## src/rtl/sram_rd_streamer.sv

```systemverilog
// sram_rd_streamer: bursts one-word reads from SRAM port B into a credit-throttled output FIFO.
// Optional build macro SRAM_RD_CHECK_EN adds a PAT_BASE+address data checker (chk_err, chk_cnt).
module sram_rd_streamer #(
    parameter int ADDR_W     = 11,
    parameter int DATA_W     = 32,
    parameter int RD_LAT     = 1,
    parameter int FIFO_DEPTH = 4
`ifdef SRAM_RD_CHECK_EN
    ,
    parameter logic [DATA_W-1:0] PAT_BASE = DATA_W'(32'hECEB0000)
`endif
) (
    input  logic              clk,
    input  logic              rst,
    input  logic              start,
    input  logic [ADDR_W-1:0] base_addr,
    input  logic [ADDR_W:0]   len,
    output logic              busy,
    output logic              done,
    output logic              sram_cen,
    output logic              sram_wen,
    output logic [ADDR_W-1:0] sram_addr,
    input  logic [DATA_W-1:0] sram_q,
    output logic              out_valid,
    input  logic              out_ready,
    output logic [DATA_W-1:0] out_data,
    output logic              out_last
`ifdef SRAM_RD_CHECK_EN
    ,
    output logic              chk_err,
    output logic [15:0]       chk_cnt
`endif
);
    localparam int PW = $clog2(FIFO_DEPTH);
    localparam int CW = PW + 1;
    localparam int OW = CW + 2;

    typedef enum logic [1:0] {IDLE, ISSUE, DRAIN, DONE} state_t;

    state_t              state;
    logic [ADDR_W-1:0]   addr;
    logic [ADDR_W:0]     remaining;
    logic [RD_LAT-1:0]   vp;
    logic [RD_LAT-1:0]   lp;
    logic [DATA_W-1:0]   mem_d [FIFO_DEPTH];
    logic [FIFO_DEPTH-1:0] mem_l;
    logic [PW-1:0]       wptr;
    logic [PW-1:0]       rptr;
    logic [CW-1:0]       cnt;
    logic [OW-1:0]       occ;
    logic                issue;
    logic                push;
    logic                pop;

    // Credit: buffered words plus reads still travelling through the macro.
    always_comb begin
        occ = OW'(cnt);
        for (int i = 0; i < RD_LAT; i++) occ = occ + OW'(vp[i]);
    end

    assign issue     = state == ISSUE && occ < OW'(FIFO_DEPTH);
    assign push      = vp[RD_LAT-1];
    assign pop       = out_valid && out_ready;
    assign out_valid = cnt != '0;
    assign out_data  = mem_d[rptr];
    assign out_last  = out_valid && mem_l[rptr];
    assign sram_cen  = !issue;
    assign sram_wen  = 1'b1;
    assign sram_addr = addr;
    assign busy      = state == ISSUE || state == DRAIN;
    assign done      = state == DONE;

    always_ff @(posedge clk) begin
        if (rst) begin
            state     <= IDLE;
            addr      <= '0;
            remaining <= '0;
            vp        <= '0;
            lp        <= '0;
            wptr      <= '0;
            rptr      <= '0;
            cnt       <= '0;
            mem_l     <= '0;
            for (int i = 0; i < FIFO_DEPTH; i++) mem_d[i] <= '0;
        end else begin
            case (state)
                IDLE: if (start) begin
                    addr      <= base_addr;
                    remaining <= len;
                    state     <= len == '0 ? DONE : ISSUE;
                end
                ISSUE: if (issue) begin
                    addr      <= addr + 1'b1;
                    remaining <= remaining - 1'b1;
                    if (remaining == 1) state <= DRAIN;
                end
                // Leave as the final word hands over so done lands the very next cycle.
                DRAIN: if (vp == '0 && (cnt == '0 || (cnt == 1 && pop))) state <= DONE;
                default: state <= IDLE;
            endcase
            vp[0] <= issue;
            lp[0] <= issue && remaining == 1;
            for (int i = 1; i < RD_LAT; i++) begin
                vp[i] <= vp[i-1];
                lp[i] <= lp[i-1];
            end
            if (push) begin
                mem_d[wptr] <= sram_q;
                mem_l[wptr] <= lp[RD_LAT-1];
                wptr        <= wptr + 1'b1;
            end
            if (pop) rptr <= rptr + 1'b1;
            cnt <= cnt + CW'(push) - CW'(pop);
        end
    end

`ifdef SRAM_RD_CHECK_EN
    logic [ADDR_W-1:0] ap [RD_LAT];

    always_ff @(posedge clk) begin
        ap[0] <= addr;
        for (int i = 1; i < RD_LAT; i++) ap[i] <= ap[i-1];
        if (rst || (state == IDLE && start)) begin
            chk_err <= 1'b0;
            chk_cnt <= '0;
        end else if (push && sram_q != PAT_BASE + DATA_W'(ap[RD_LAT-1])) begin
            chk_err <= 1'b1;
            if (chk_cnt != 16'hFFFF) chk_cnt <= chk_cnt + 1'b1;
        end
    end
`endif
endmodule

```

## config.mk

```make
export PLATFORM = asap7
export DESIGN_NAME = sram_rd_streamer
export DESIGN_NICKNAME = d
export VERILOG_FILES = /design/src/rtl/sram_rd_streamer.sv
export SDC_FILE = /design/constraint.sdc
export NUM_CORES = 1
export LEC_CHECK = 0
export ABC_CLOCK_PERIOD_IN_PS = 990
export BUFFER_PORTS_ARGS = -buffer_cell BUFx2_ASAP7_75t_R
export CAP_MARGIN = 20
export CORE_MARGIN = 1
export CORE_UTILIZATION = 55
export CORNER = WC
export CTS_CLUSTER_SIZE = 14
export DETAILED_ROUTE_END_ITERATION = 16
export HOLD_SLACK_MARGIN = 6.0
export PLACE_DENSITY = 0.74
export SYNTH_ARGS = -nofsm -noshare
export SYNTH_HDL_FRONTEND = slang
export SYNTH_SLANG_ARGS = --single-unit
```

## constraint.sdc

```tcl
# times in ps, capacitances in fF
create_clock -name clk -period 990 [get_ports clk]
set_input_delay 148.5 -clock clk [delete_from_list [all_inputs] [get_ports clk]]
set_output_delay 148.5 -clock clk [all_outputs]
set_load 10 [all_outputs]
```

==> results.yml, run 1 <==
grt:
  grt_pass1_wl_mm: 3.97
  globalRouteTotalUtil_pct: 10.1
  grt_max_degree: 97
  gr-total-overflow: 0
  grt_pass1_vias: 8173
routing:
  routedWlPerCell_um: 2.08
  drt-vias-per-instance: 7.58
  wl_m3_mm: 1.18
  m2_length_mm: 1.01
  post-route-drc-count: 0
  vias: 9035
  drt-initial-drc-count: 253
  wl_mm: 2.48
  ant_nets: 0
  drtPass1Iterations: 4
  wl_m4_um: 233
critical_path:
  path_delay_family: "flip-flops"
  slowest_stage: "DFFHQNx3"
  timing.critical_path.cells: "BUFx5 > NAND2x1 > OA211x2 > AO21x1 > BUFx2"
  r2r_slack_ps: 361
  worstSetupStartpointType: "register"
  cp.buffers_inverters: 2
  cp_slowest_stage_delay_ps: 205
  end_kind: "output pin"
  crit_fanout: 52
  cp_data_required_time_ps: 842
  timing_worst_setup_path_type: "reg2out"
  cp.arrival_ps: 638
cells_and_area:
  final_layout_size_suffix_gt1_share_pct: 23.8
  instances_no_fill: 1192
  finish.utilization_pct: 60.4
  final_cell_mix: "DFFHQNx1 (166), OR3x1 (146), OAI21x1 (137)"
  antenna-diode-count: 0
  n_fill_cell: 1275
  fin_nets: 1127
  final_common_cell: "DFFHQNx1"
  area_delta_synth_final_pct: 8.66
timing:
  hold_violations: 0
  setup_viol: 0
  worst_slew_pin_slew_ps: 254
  finalMaxSlewViolations: 0
  slew_headroom_pct: 20.6
  clock.fmax_ghz: 1.27
  timing.final.ws_setup_ps: 203
  fin_skew_ps: 8.45
  grt_setup_unrepaired: "no"
  tns_ps: 0
  period_share_pct: 79.5
  min_period_ps: 787
yosys:
  synth_flop_cell: "DFFHQNx1"
  async_flop_share_pct: 0
  synth_cell_type_count: 40
  synthCells: 1023
  synth_area_per_cell_um2: 0.125
  synth_fp_nets: 1083
  synth_seq_cells: 168
  ys_seq_area_share_pct: 38.4
  synth_area_um2: 128
  yosysWarnings: 1
place:
  dp_slack_ps: 338
  place_inst: 1160
  hpwlAfterDp_mm: 1.64
  place.gp.congestion: 0.547
  io_buffers: 106
cts:
  h-tree-depth: 4
  cts_setup_buffers: 0
  clock_latency_ps: 125
  numClockSinks: 168
  clock-root-buffer: "BUFx4"
  clockBufferDepth: 2
  hold_buffers: 0
  cts_buffers: 17
  cts_tree: "built"
  clkTransAtPathRegs_ps: 25
  cts_resized: 0
die:
  coreArea_um2: 229
  start_util_pct: 55.6
  ios: 108
  rows: 56
  dieArea_um2: 297
  die_height_um: 17.2
  fp.dieW_um: 17.2
worst_hold_path:
  hold_class: "in2reg"
power_and_ir_drop:
  leakagePower_uw: 1.84
  ir_drop_mv: 1.41
  power_density_mw_per_mm2: 3450
flow_run:
  drv_cap: 0
outcome:
  status: "completed"
[registers in the layout, indices dropped and copies added (netlist names), named ones only]
signal     count
state          2
lp             1
mem_d        128
push           1
cnt            3
remaining     12
sram_addr     11
rptr           2
wptr           2
mem_l          4
[power by group]
group	switching, uW	leakage (uW)	total (uW)	internal, uW
Sequential	18.9	0.431	196	176
Combinational	83.8	1.30	137	51.5
Clock	63.2	0.113	146	82.3
[worst reg2reg max path, stage delays in order (launching register included)]
cell and delay [ps]:
DFFHQNx1 74, BUFx2 96, INVx1 106, BUFx2 91
AO31x2 101, OA211x2 96, AO221x2 55
[cell families after synthesis]
kind of cell	synth area share, %
buffers and inverters	9.64
adder cells (fa/ha/maj)	0.160
AND/OR/NAND/NOR	22.6
AO/OA/AOI/OAI	28.2
XOR/XNOR	1.01
flip-flops	38.4
other	0.0343
[metal layers]
layer / vias up / part of all wire, % / GRT usage (%)
M1: 3577 / - / -
M2: 4917 / 41 / 24.4
M3: 481 / 48 / 19.5
M4: 60 / 9.4 / 3.10
M5: 0 / 2.1 / 2.19
M6: 0 / 0 / 0
M7: - / 0 / 0
[Yosys cell counts (all sizes together), types with 2 or more instances]
| cell | number | area share, % |
|---|---|---|
| AOI21 | 10 | 0.91 |
| AND3 | 15 | 1.0 |
| OR5 | 2 | 0.19 |
| OR2 | 4 | 0.27 |
| OA31 | 2 | 0.34 |
| INV | 103 | 3.5 |
| NAND2 | 77 | 5.3 |
| AND4 | 10 | 0.81 |
| OR3 | 146 | 10 |
| OR4 | 5 | 0.41 |
| NOR2 | 42 | 2.9 |
| AO221 | 4 | 0.47 |
| XNOR2 | 5 | 0.63 |
| XOR2 | 3 | 0.38 |
| NOR3 | 2 | 0.25 |
| BUF | 102 | 6.1 |
| DFFHQN | 168 | 38 |
| AOI221 | 6 | 0.96 |
| AND5 | 4 | 0.37 |
| OA211 | 48 | 4.4 |
| AND2 | 10 | 0.69 |
| AO31 | 2 | 0.37 |
| AO21 | 84 | 5.8 |
| NAND3 | 3 | 0.38 |
| OAI21 | 137 | 13 |
| OAI22 | 5 | 0.57 |
| OA21 | 17 | 1.4 |
| AOI211 | 2 | 0.27 |
| AO32 | 2 | 0.18 |
[stage by stage]
step | power (uW) | cell area [um2] | hold slack (ps)
finish | 478 | 139 | 60.1
global route | 491 | 139 | 55.4
CTS | 479 | 139 | 57.0
detailed placement | 338 | 133 | 91.5
global placement | 337 | 133 | 91.7
floorplan | 323 | 128 | 87.1
[cell type report]
cell class,instances,area (um2),share of cell area (%)
flip-flops and latches,168,49.0,35.4
multi-input cells,649,66.3,47.8
inverters,103,4.52,3.26
well taps,112,3.27,2.36
clock inverters,9,1.34,0.967
tie cells,1,0.0437,0.0315
clock buffers,23,4.71,3.40
repair buffers,127,9.48,6.83
[final timing paths]
check                from       endpoint  cells past startpoint
max              register   out_data[26]                      5
min          base_addr[8]   sram_addr[8]                      3
max reg2reg      state[0]  sram_addr[10]                      6
min reg2reg  sram_addr[3]   sram_addr[3]                      1
No activity file was read; power rests on OpenSTA's default activity.
==> run 2: changes to the inputs <==
==> config.mk (replaced) <==
export PLATFORM = asap7
export DESIGN_NAME = sram_rd_streamer
export DESIGN_NICKNAME = d
export VERILOG_FILES = /design/src/rtl/sram_rd_streamer.sv
export SDC_FILE = /design/constraint.sdc
export NUM_CORES = 1
export LEC_CHECK = 0
export ABC_CLOCK_PERIOD_IN_PS = 670
export BUFFER_PORTS_ARGS = -buffer_cell BUFx2_ASAP7_75t_R
export CAP_MARGIN = 20
export CORE_MARGIN = 1
export CORE_UTILIZATION = 54
export CORNER = WC
export CTS_CLUSTER_SIZE = 14
export DETAILED_ROUTE_END_ITERATION = 16
export HOLD_SLACK_MARGIN = 6.0
export PLACE_DENSITY = 0.76
export SYNTH_ARGS = -nofsm -noshare
export SYNTH_HDL_FRONTEND = slang
export SYNTH_SLANG_ARGS = --single-unit
==> constraint.sdc (replaced) <==
# times in ps, capacitances in fF
create_clock -name clk -period 670 [get_ports clk]
set_input_delay 100.5 -clock clk [delete_from_list [all_inputs] [get_ports clk]]
set_output_delay 100.5 -clock clk [all_outputs]
set_load 10 [all_outputs]
==> run 2 against run 1 <==
Net effect:
- setup slack got worse by 180 ps
- clock skew grew 1.3 ps
- utilization decreased by 0.079 points
- count of clock-buffer cells in the layout did not move
- global-route usage barely moved
- clock power grew 58%
- die area is 1.6% higher
- highest routed layer unchanged
- power up 51%
- critical path depth unchanged
- via count increased by 0.48%
==> results.yml, run 2 (synthesis results as in run 1) <==
die:
  ios: 108
  rows: 56
  dieArea_um2: 302
  coreArea_um2: 232
  fp.dieW_um: 17.4
  die_height_um: 17.4
  start_util_pct: 55.0
routing:
  ant_nets: 0
  drt-vias-per-instance: 7.60
  vias: 9078
  drtPass1Iterations: 6
  routedWlPerCell_um: 2.11
  drt-initial-drc-count: 310
  wl_mm: 2.52
  post-route-drc-count: 0
cts:
  cts_setup_buffers: 0
  cts_tree: "built"
  cts_resized: 0
  h-tree-depth: 4
  numClockSinks: 168
  clock-root-buffer: "BUFx4"
  cts_buffers: 17
  clockBufferDepth: 2
  clock_latency_ps: 126
  clkTransAtPathRegs_ps: 25
  hold_buffers: 0
outcome:
  status: "completed"
cells_and_area:
  final_layout_size_suffix_gt1_share_pct: 24.0
  n_fill_cell: 1232
  seq_area_um2: 49.0
  multiInputGateArea_um2: 66.3
  largest_reg_flops: 128
  largest-register: "mem_d"
  finish.utilization_pct: 60.4
  final_cell_mix: "DFFHQNx1 (166), OR3x1 (146), OAI21x1 (137)"
  area_delta_synth_final_pct: 9.68
  antenna-diode-count: 0
  fin_nets: 1130
  final_common_cell: "DFFHQNx1"
timing:
  min_period_ps: 647
  period_share_pct: 96.6
  clock.fmax_ghz: 1.54
  finalMaxSlewViolations: 0
  hold_violations: 0
  setup_viol: 0
  grt_setup_unrepaired: "no"
  tns_ps: 0
  slew_headroom_pct: 17.0
  timing.final.ws_setup_ps: 22.7
  fin_skew_ps: 9.74
  worst_slew_pin_slew_ps: 265
critical_path:
  worstSetupStartpointType: "register"
  end_kind: "output pin"
  path_delay_family: "flip-flops"
  r2r_slack_ps: 191
  crit_fanout: 36
  cp_data_required_time_ps: 570
  cp.buffers_inverters: 2
  cp.arrival_ps: 547
  timing_worst_setup_path_type: "reg2out"
  cp_slowest_stage_delay_ps: 157
  timing.critical_path.cells: "BUFx6f > NAND2x1 > OA211x2 > AO21x1 > BUFx2"
  slowest_stage: "DFFHQNx3"
flow_run:
  drv_cap: 0
grt:
  grt_max_degree: 114
  grt_pass1_vias: 8223
  gr-total-overflow: 0
  globalRouteTotalUtil_pct: 10.1
  grt_pass1_wl_mm: 4.02
power_and_ir_drop:
  pwr-share-clk_pct: 31.9
  leakagePower_uw: 1.88
  p_seq_share_pct: 39.0
  power.internal_uw: 472
  power_density_mw_per_mm2: 5170
  comb_power_share_pct: 29.1
  swShare_pct: 34.6
  ir_drop_mv: 2.10
  p_sw_uw: 250
place:
  hpwlAfterDp_mm: 1.68
  io_buffers: 106
  dp_slack_ps: 160
  place.gp.congestion: 0.547
worst_hold_path:
  hold_class: "in2reg"
[run 2: changes by cell type in the layout (fill, tap and decap cells not counted), sizes merged]
cell and change:
BUF +3, CKINVDC +1, INV -1
[run 2: worst reg2reg max path, stage by stage, from the launching register on]
cell      delay [ps]
DFFHQNx1         107
BUFx2             70
OR3x1            134
BUFx5            103
OAI21x1           37
[run 2: path summary, 6_finish.rpt]
| check | endpoint | cells past startpoint | start |
|---|---|---|---|
| min | sram_addr[8] | 3 | base_addr[8] |
| min reg2reg | sram_addr[3] | 1 | sram_addr[3] |
| max | out_data[14] | 5 | register |
| max reg2reg | mem_d[1][8] | 4 | push |
[run 2: metal layers]
layer	up-vias	GRT usage, %	wire, um
M1	3583	-	-
M2	4866	24.1	957
M3	559	19.9	1240
M4	70	2.66	261
M5	0	2.39	62
M6	0	0	0
M7	-	0	0
[run 2: area by class of cell]
cell class / instances / area share, %
inverters: 103 / 3.23
repair buffers: 130 / 7.18
tie cells: 1 / 0.0313
multi-input cells: 649 / 47.4
flip-flops and latches: 168 / 35.0
clock inverters: 9 / 1.22
clock buffers: 23 / 3.62
well taps: 112 / 2.33
[run 2: stage by stage]
stage / cell area [um2] / total power (uW) / hold WS, ps / cells
after detailed placement: 133 / 500 / 91.3 / 1163
after CTS: 140 / 724 / 10.9 / 1195
after floorplan: 128 / 476 / 87.1 / 1023
after global routing: 140 / 741 / 8.29 / 1195
after global placement: 133 / 499 / 90.9 / 1163
final: 140 / 723 / 13.4 / 1195
[run 2: power by group through the flow]
stage	clock (uW)	sequential, uW	combinational (uW)
2_1_floorplan	0	284	192
3_3_place_gp	0	290	209
3_5_place_dp	0	290	210
4_1_cts	232	282	210
5_1_grt	239	283	219
6_report	231	282	210
==> run 3: changes to the inputs <==
--- a/config.mk
+++ b/config.mk
@@ -5,16 +5,17 @@
 export SDC_FILE = /design/constraint.sdc
 export NUM_CORES = 1
 export LEC_CHECK = 0
+export ABC_AREA = 1
 export ABC_CLOCK_PERIOD_IN_PS = 670
 export BUFFER_PORTS_ARGS = -buffer_cell BUFx2_ASAP7_75t_R
 export CAP_MARGIN = 20
 export CORE_MARGIN = 1
-export CORE_UTILIZATION = 54
+export CORE_UTILIZATION = 53
 export CORNER = WC
 export CTS_CLUSTER_SIZE = 14
 export DETAILED_ROUTE_END_ITERATION = 16
 export HOLD_SLACK_MARGIN = 6.0
-export PLACE_DENSITY = 0.76
+export PLACE_DENSITY = 0.75
 export SYNTH_ARGS = -nofsm -noshare
 export SYNTH_HDL_FRONTEND = slang
 export SYNTH_SLANG_ARGS = --single-unit
==> run 3 against run 2 <==
Net effect:
- utilization is 3.8 points lower
- via count is 7.7% lower
- sequential share of layout area is 3.5 points higher
- final area is 9.2% lower
- cell count is 4.4% lower
- power is 24% higher
- worst hold slack better by 1.6 ps
- largest power group is now combinational logic
- highest routed layer unchanged
==> results.yml, run 3 <==
outcome:
  status: "completed"
routing:
  vias: 8379
  wl_mm: 2.31
  post-route-drc-count: 0
  drtPass1Iterations: 4
  drt-initial-drc-count: 152
  drt-vias-per-instance: 7.34
  routedWlPerCell_um: 2.02
  ant_nets: 0
timing:
  clock.fmax_ghz: 1.63
  min_period_ps: 614
  period_share_pct: 91.7
  slew_headroom_pct: 19.0
  finalMaxSlewViolations: 0
  whs_ps: 15.0
  grt_setup_unrepaired: "no"
  hold_violations: 0
  fin_skew_ps: 9.80
  worst_slew_pin_slew_ps: 259
  tns_ps: 0
  setup_viol: 0
cts:
  clock_latency_ps: 127
  cts_resized: 0
  h-tree-depth: 4
  clkTransAtPathRegs_ps: 27
  cts_buffers: 17
  clockBufferDepth: 2
  cts_setup_buffers: 0
  numClockSinks: 168
  cts_tree: "built"
  clock-root-buffer: "BUFx4"
yosys:
  yosysTopAreaCellShare_pct: 40.1
  synth_area_leaders: "DFFHQNx1 (40%), AO21x1 (13%), BUFx2 (9.7%)"
  yosysWarnings: 1
  ys_top_cells_by_count: "AO21x1 (179), INVx1 (170), DFFHQNx1 (168), BUFx2 (163), AO32x1 (98)"
  synth_fp_nets: 1104
  synth_flop_cell: "DFFHQNx1"
  synth_seq_cells: 168
  synthCells: 1044
  synth_most_common_cell: "AO21x1"
  synth_area_um2: 122
  ys_seq_area_share_pct: 40.1
  synth_top_area_cell: "DFFHQNx1"
  async_flop_share_pct: 0
  synth_cell_type_count: 36
  synth_area_per_cell_um2: 0.117
worst_hold_path:
  hold_class: "in2reg"
place:
  place_inst: 1109
  hpwlAfterDp_mm: 1.44
  place.gp.congestion: 0.538
  io_buffers: 106
  placed_cell_area_um2: 122
die:
  ios: 108
  dieArea_um2: 295
  rows: 55
  fp.dieW_um: 17.2
  die_height_um: 17.2
  coreArea_um2: 225
  start_util_pct: 54.4
cells_and_area:
  fin_nets: 1079
  area_delta_synth_final_pct: 4.08
  final_layout_size_suffix_gt1_share_pct: 21.4
  final_common_cell: "AO21x1"
  multiInputGateArea_um2: 52.7
  n_fill_cell: 1233
  seq_area_um2: 49.0
  design_area_um2: 127
  largest_reg_flops: 128
  instances_no_fill: 1142
  largest-register: "mem_d"
  antenna-diode-count: 0
  final_cell_mix: "AO21x1 (179), INVx1 (168), DFFHQNx1 (166)"
grt:
  grt_pass1_vias: 7706
  grt_pass1_wl_mm: 3.69
  grt_max_degree: 91
  globalRouteTotalUtil_pct: 9.50
  gr-total-overflow: 0
critical_path:
  timing_worst_setup_path_type: "reg2out"
  end_kind: "output pin"
  cp_data_required_time_ps: 570
  slowest_stage: "INVx3"
  worstSetupStartpointType: "register"
  cp.arrival_ps: 514
  r2r_slack_ps: 180
  crit_fanout: 64
  cpMostUsedCell: "AO21x1"
  timing.critical_path.cells: "INVx3 > AO21x1 > AO21x1 > NAND2x1 > BUFx2"
  cp_slowest_stage_delay_ps: 110
power_and_ir_drop:
  leakagePower_uw: 1.51
  ir_drop_mv: 2.34
  power_density_mw_per_mm2: 7080
flow_run:
  drv_cap: 0
-- run 3: path summary, 6_finish.rpt --
| check | start | endpoint | cells past startpoint |
|---|---|---|---|
| max | register | out_data[26] | 5 |
| min | len[8] | remaining[8] | 3 |
| max reg2reg | state[0] | remaining[7] | 6 |
| min reg2reg | sram_addr[5] | sram_addr[5] | 1 |
-- run 3: per-stage QoR --
stage | total power, uW | utilization, % | setup slack (ps)
finish | 899 | 56.6 | 55.9
global route | 928 | 56.6 | 36.3
CTS | 903 | 56.6 | 62.4
detailed placement | 719 | 54.3 | 181
global placement | 718 | 54.3 | 188
floorplan | 668 | - | 224
-- run 3: kinds of logic after synthesis --
family	count (synthesis)	share of synthesized area, %
fa+ha+maj	1	0.167
buf+inv	344	16.7
compound gates	348	28.9
flops	168	40.1
simple gates	176	13.3
other cells	1	0.0358
xor+xnor	6	0.788
-- run 3: cell type report --
cell class / count / share of cell area, %
Inverter: 175 / 6.14
Sequential cell: 168 / 38.6
Multi-Input combinational cell: 531 / 41.5
Timing Repair Buffer: 125 / 7.27
Clock inverter: 9 / 0.769
Tie cell: 1 / 0.0344
Tap cell: 110 / 2.52
Clock buffer: 23 / 3.20
-- run 3: routing by layer --
layer / wire length [um] / up-vias / part of all wire (%) / global-route usage [%]
M7: 0 / - / 0 / 0
M3: 1110 / 431 / 48 / 18.5
M4: 202 / 78 / 8.7 / 2.45
M1: - / 3371 / - / -
M5: 72 / 0 / 3.1 / 2.63
M2: 921 / 4499 / 40 / 22.8
M6: 0 / 0 / 0 / 0
-- run 3: timing repair --
action / 4_1_cts / 5_1_grt
setup endpoints to repair: 0 / 0
hold buffers: 0 / 1
endpoints found under the hold margin: 0 / 1
-- run 3: critical path, delay by kind of cell (launching register included) --
family	cells	cell delay, ps
AND/OR/NAND/NOR	1	15
buffers and inverters	2	164
AO/OA/AOI/OAI	2	85
flip-flops	1	100
-- run 3: where the power goes --
group / internal [uW] / leakage [uW] / switching, uW / total, uW
Sequential: 273 / 0.431 / 25.8 / 300
Clock: 101 / 0.0935 / 88.6 / 190
Combinational: 142 / 0.982 / 267 / 410
Total: 517 / 1.51 / 381 / 899
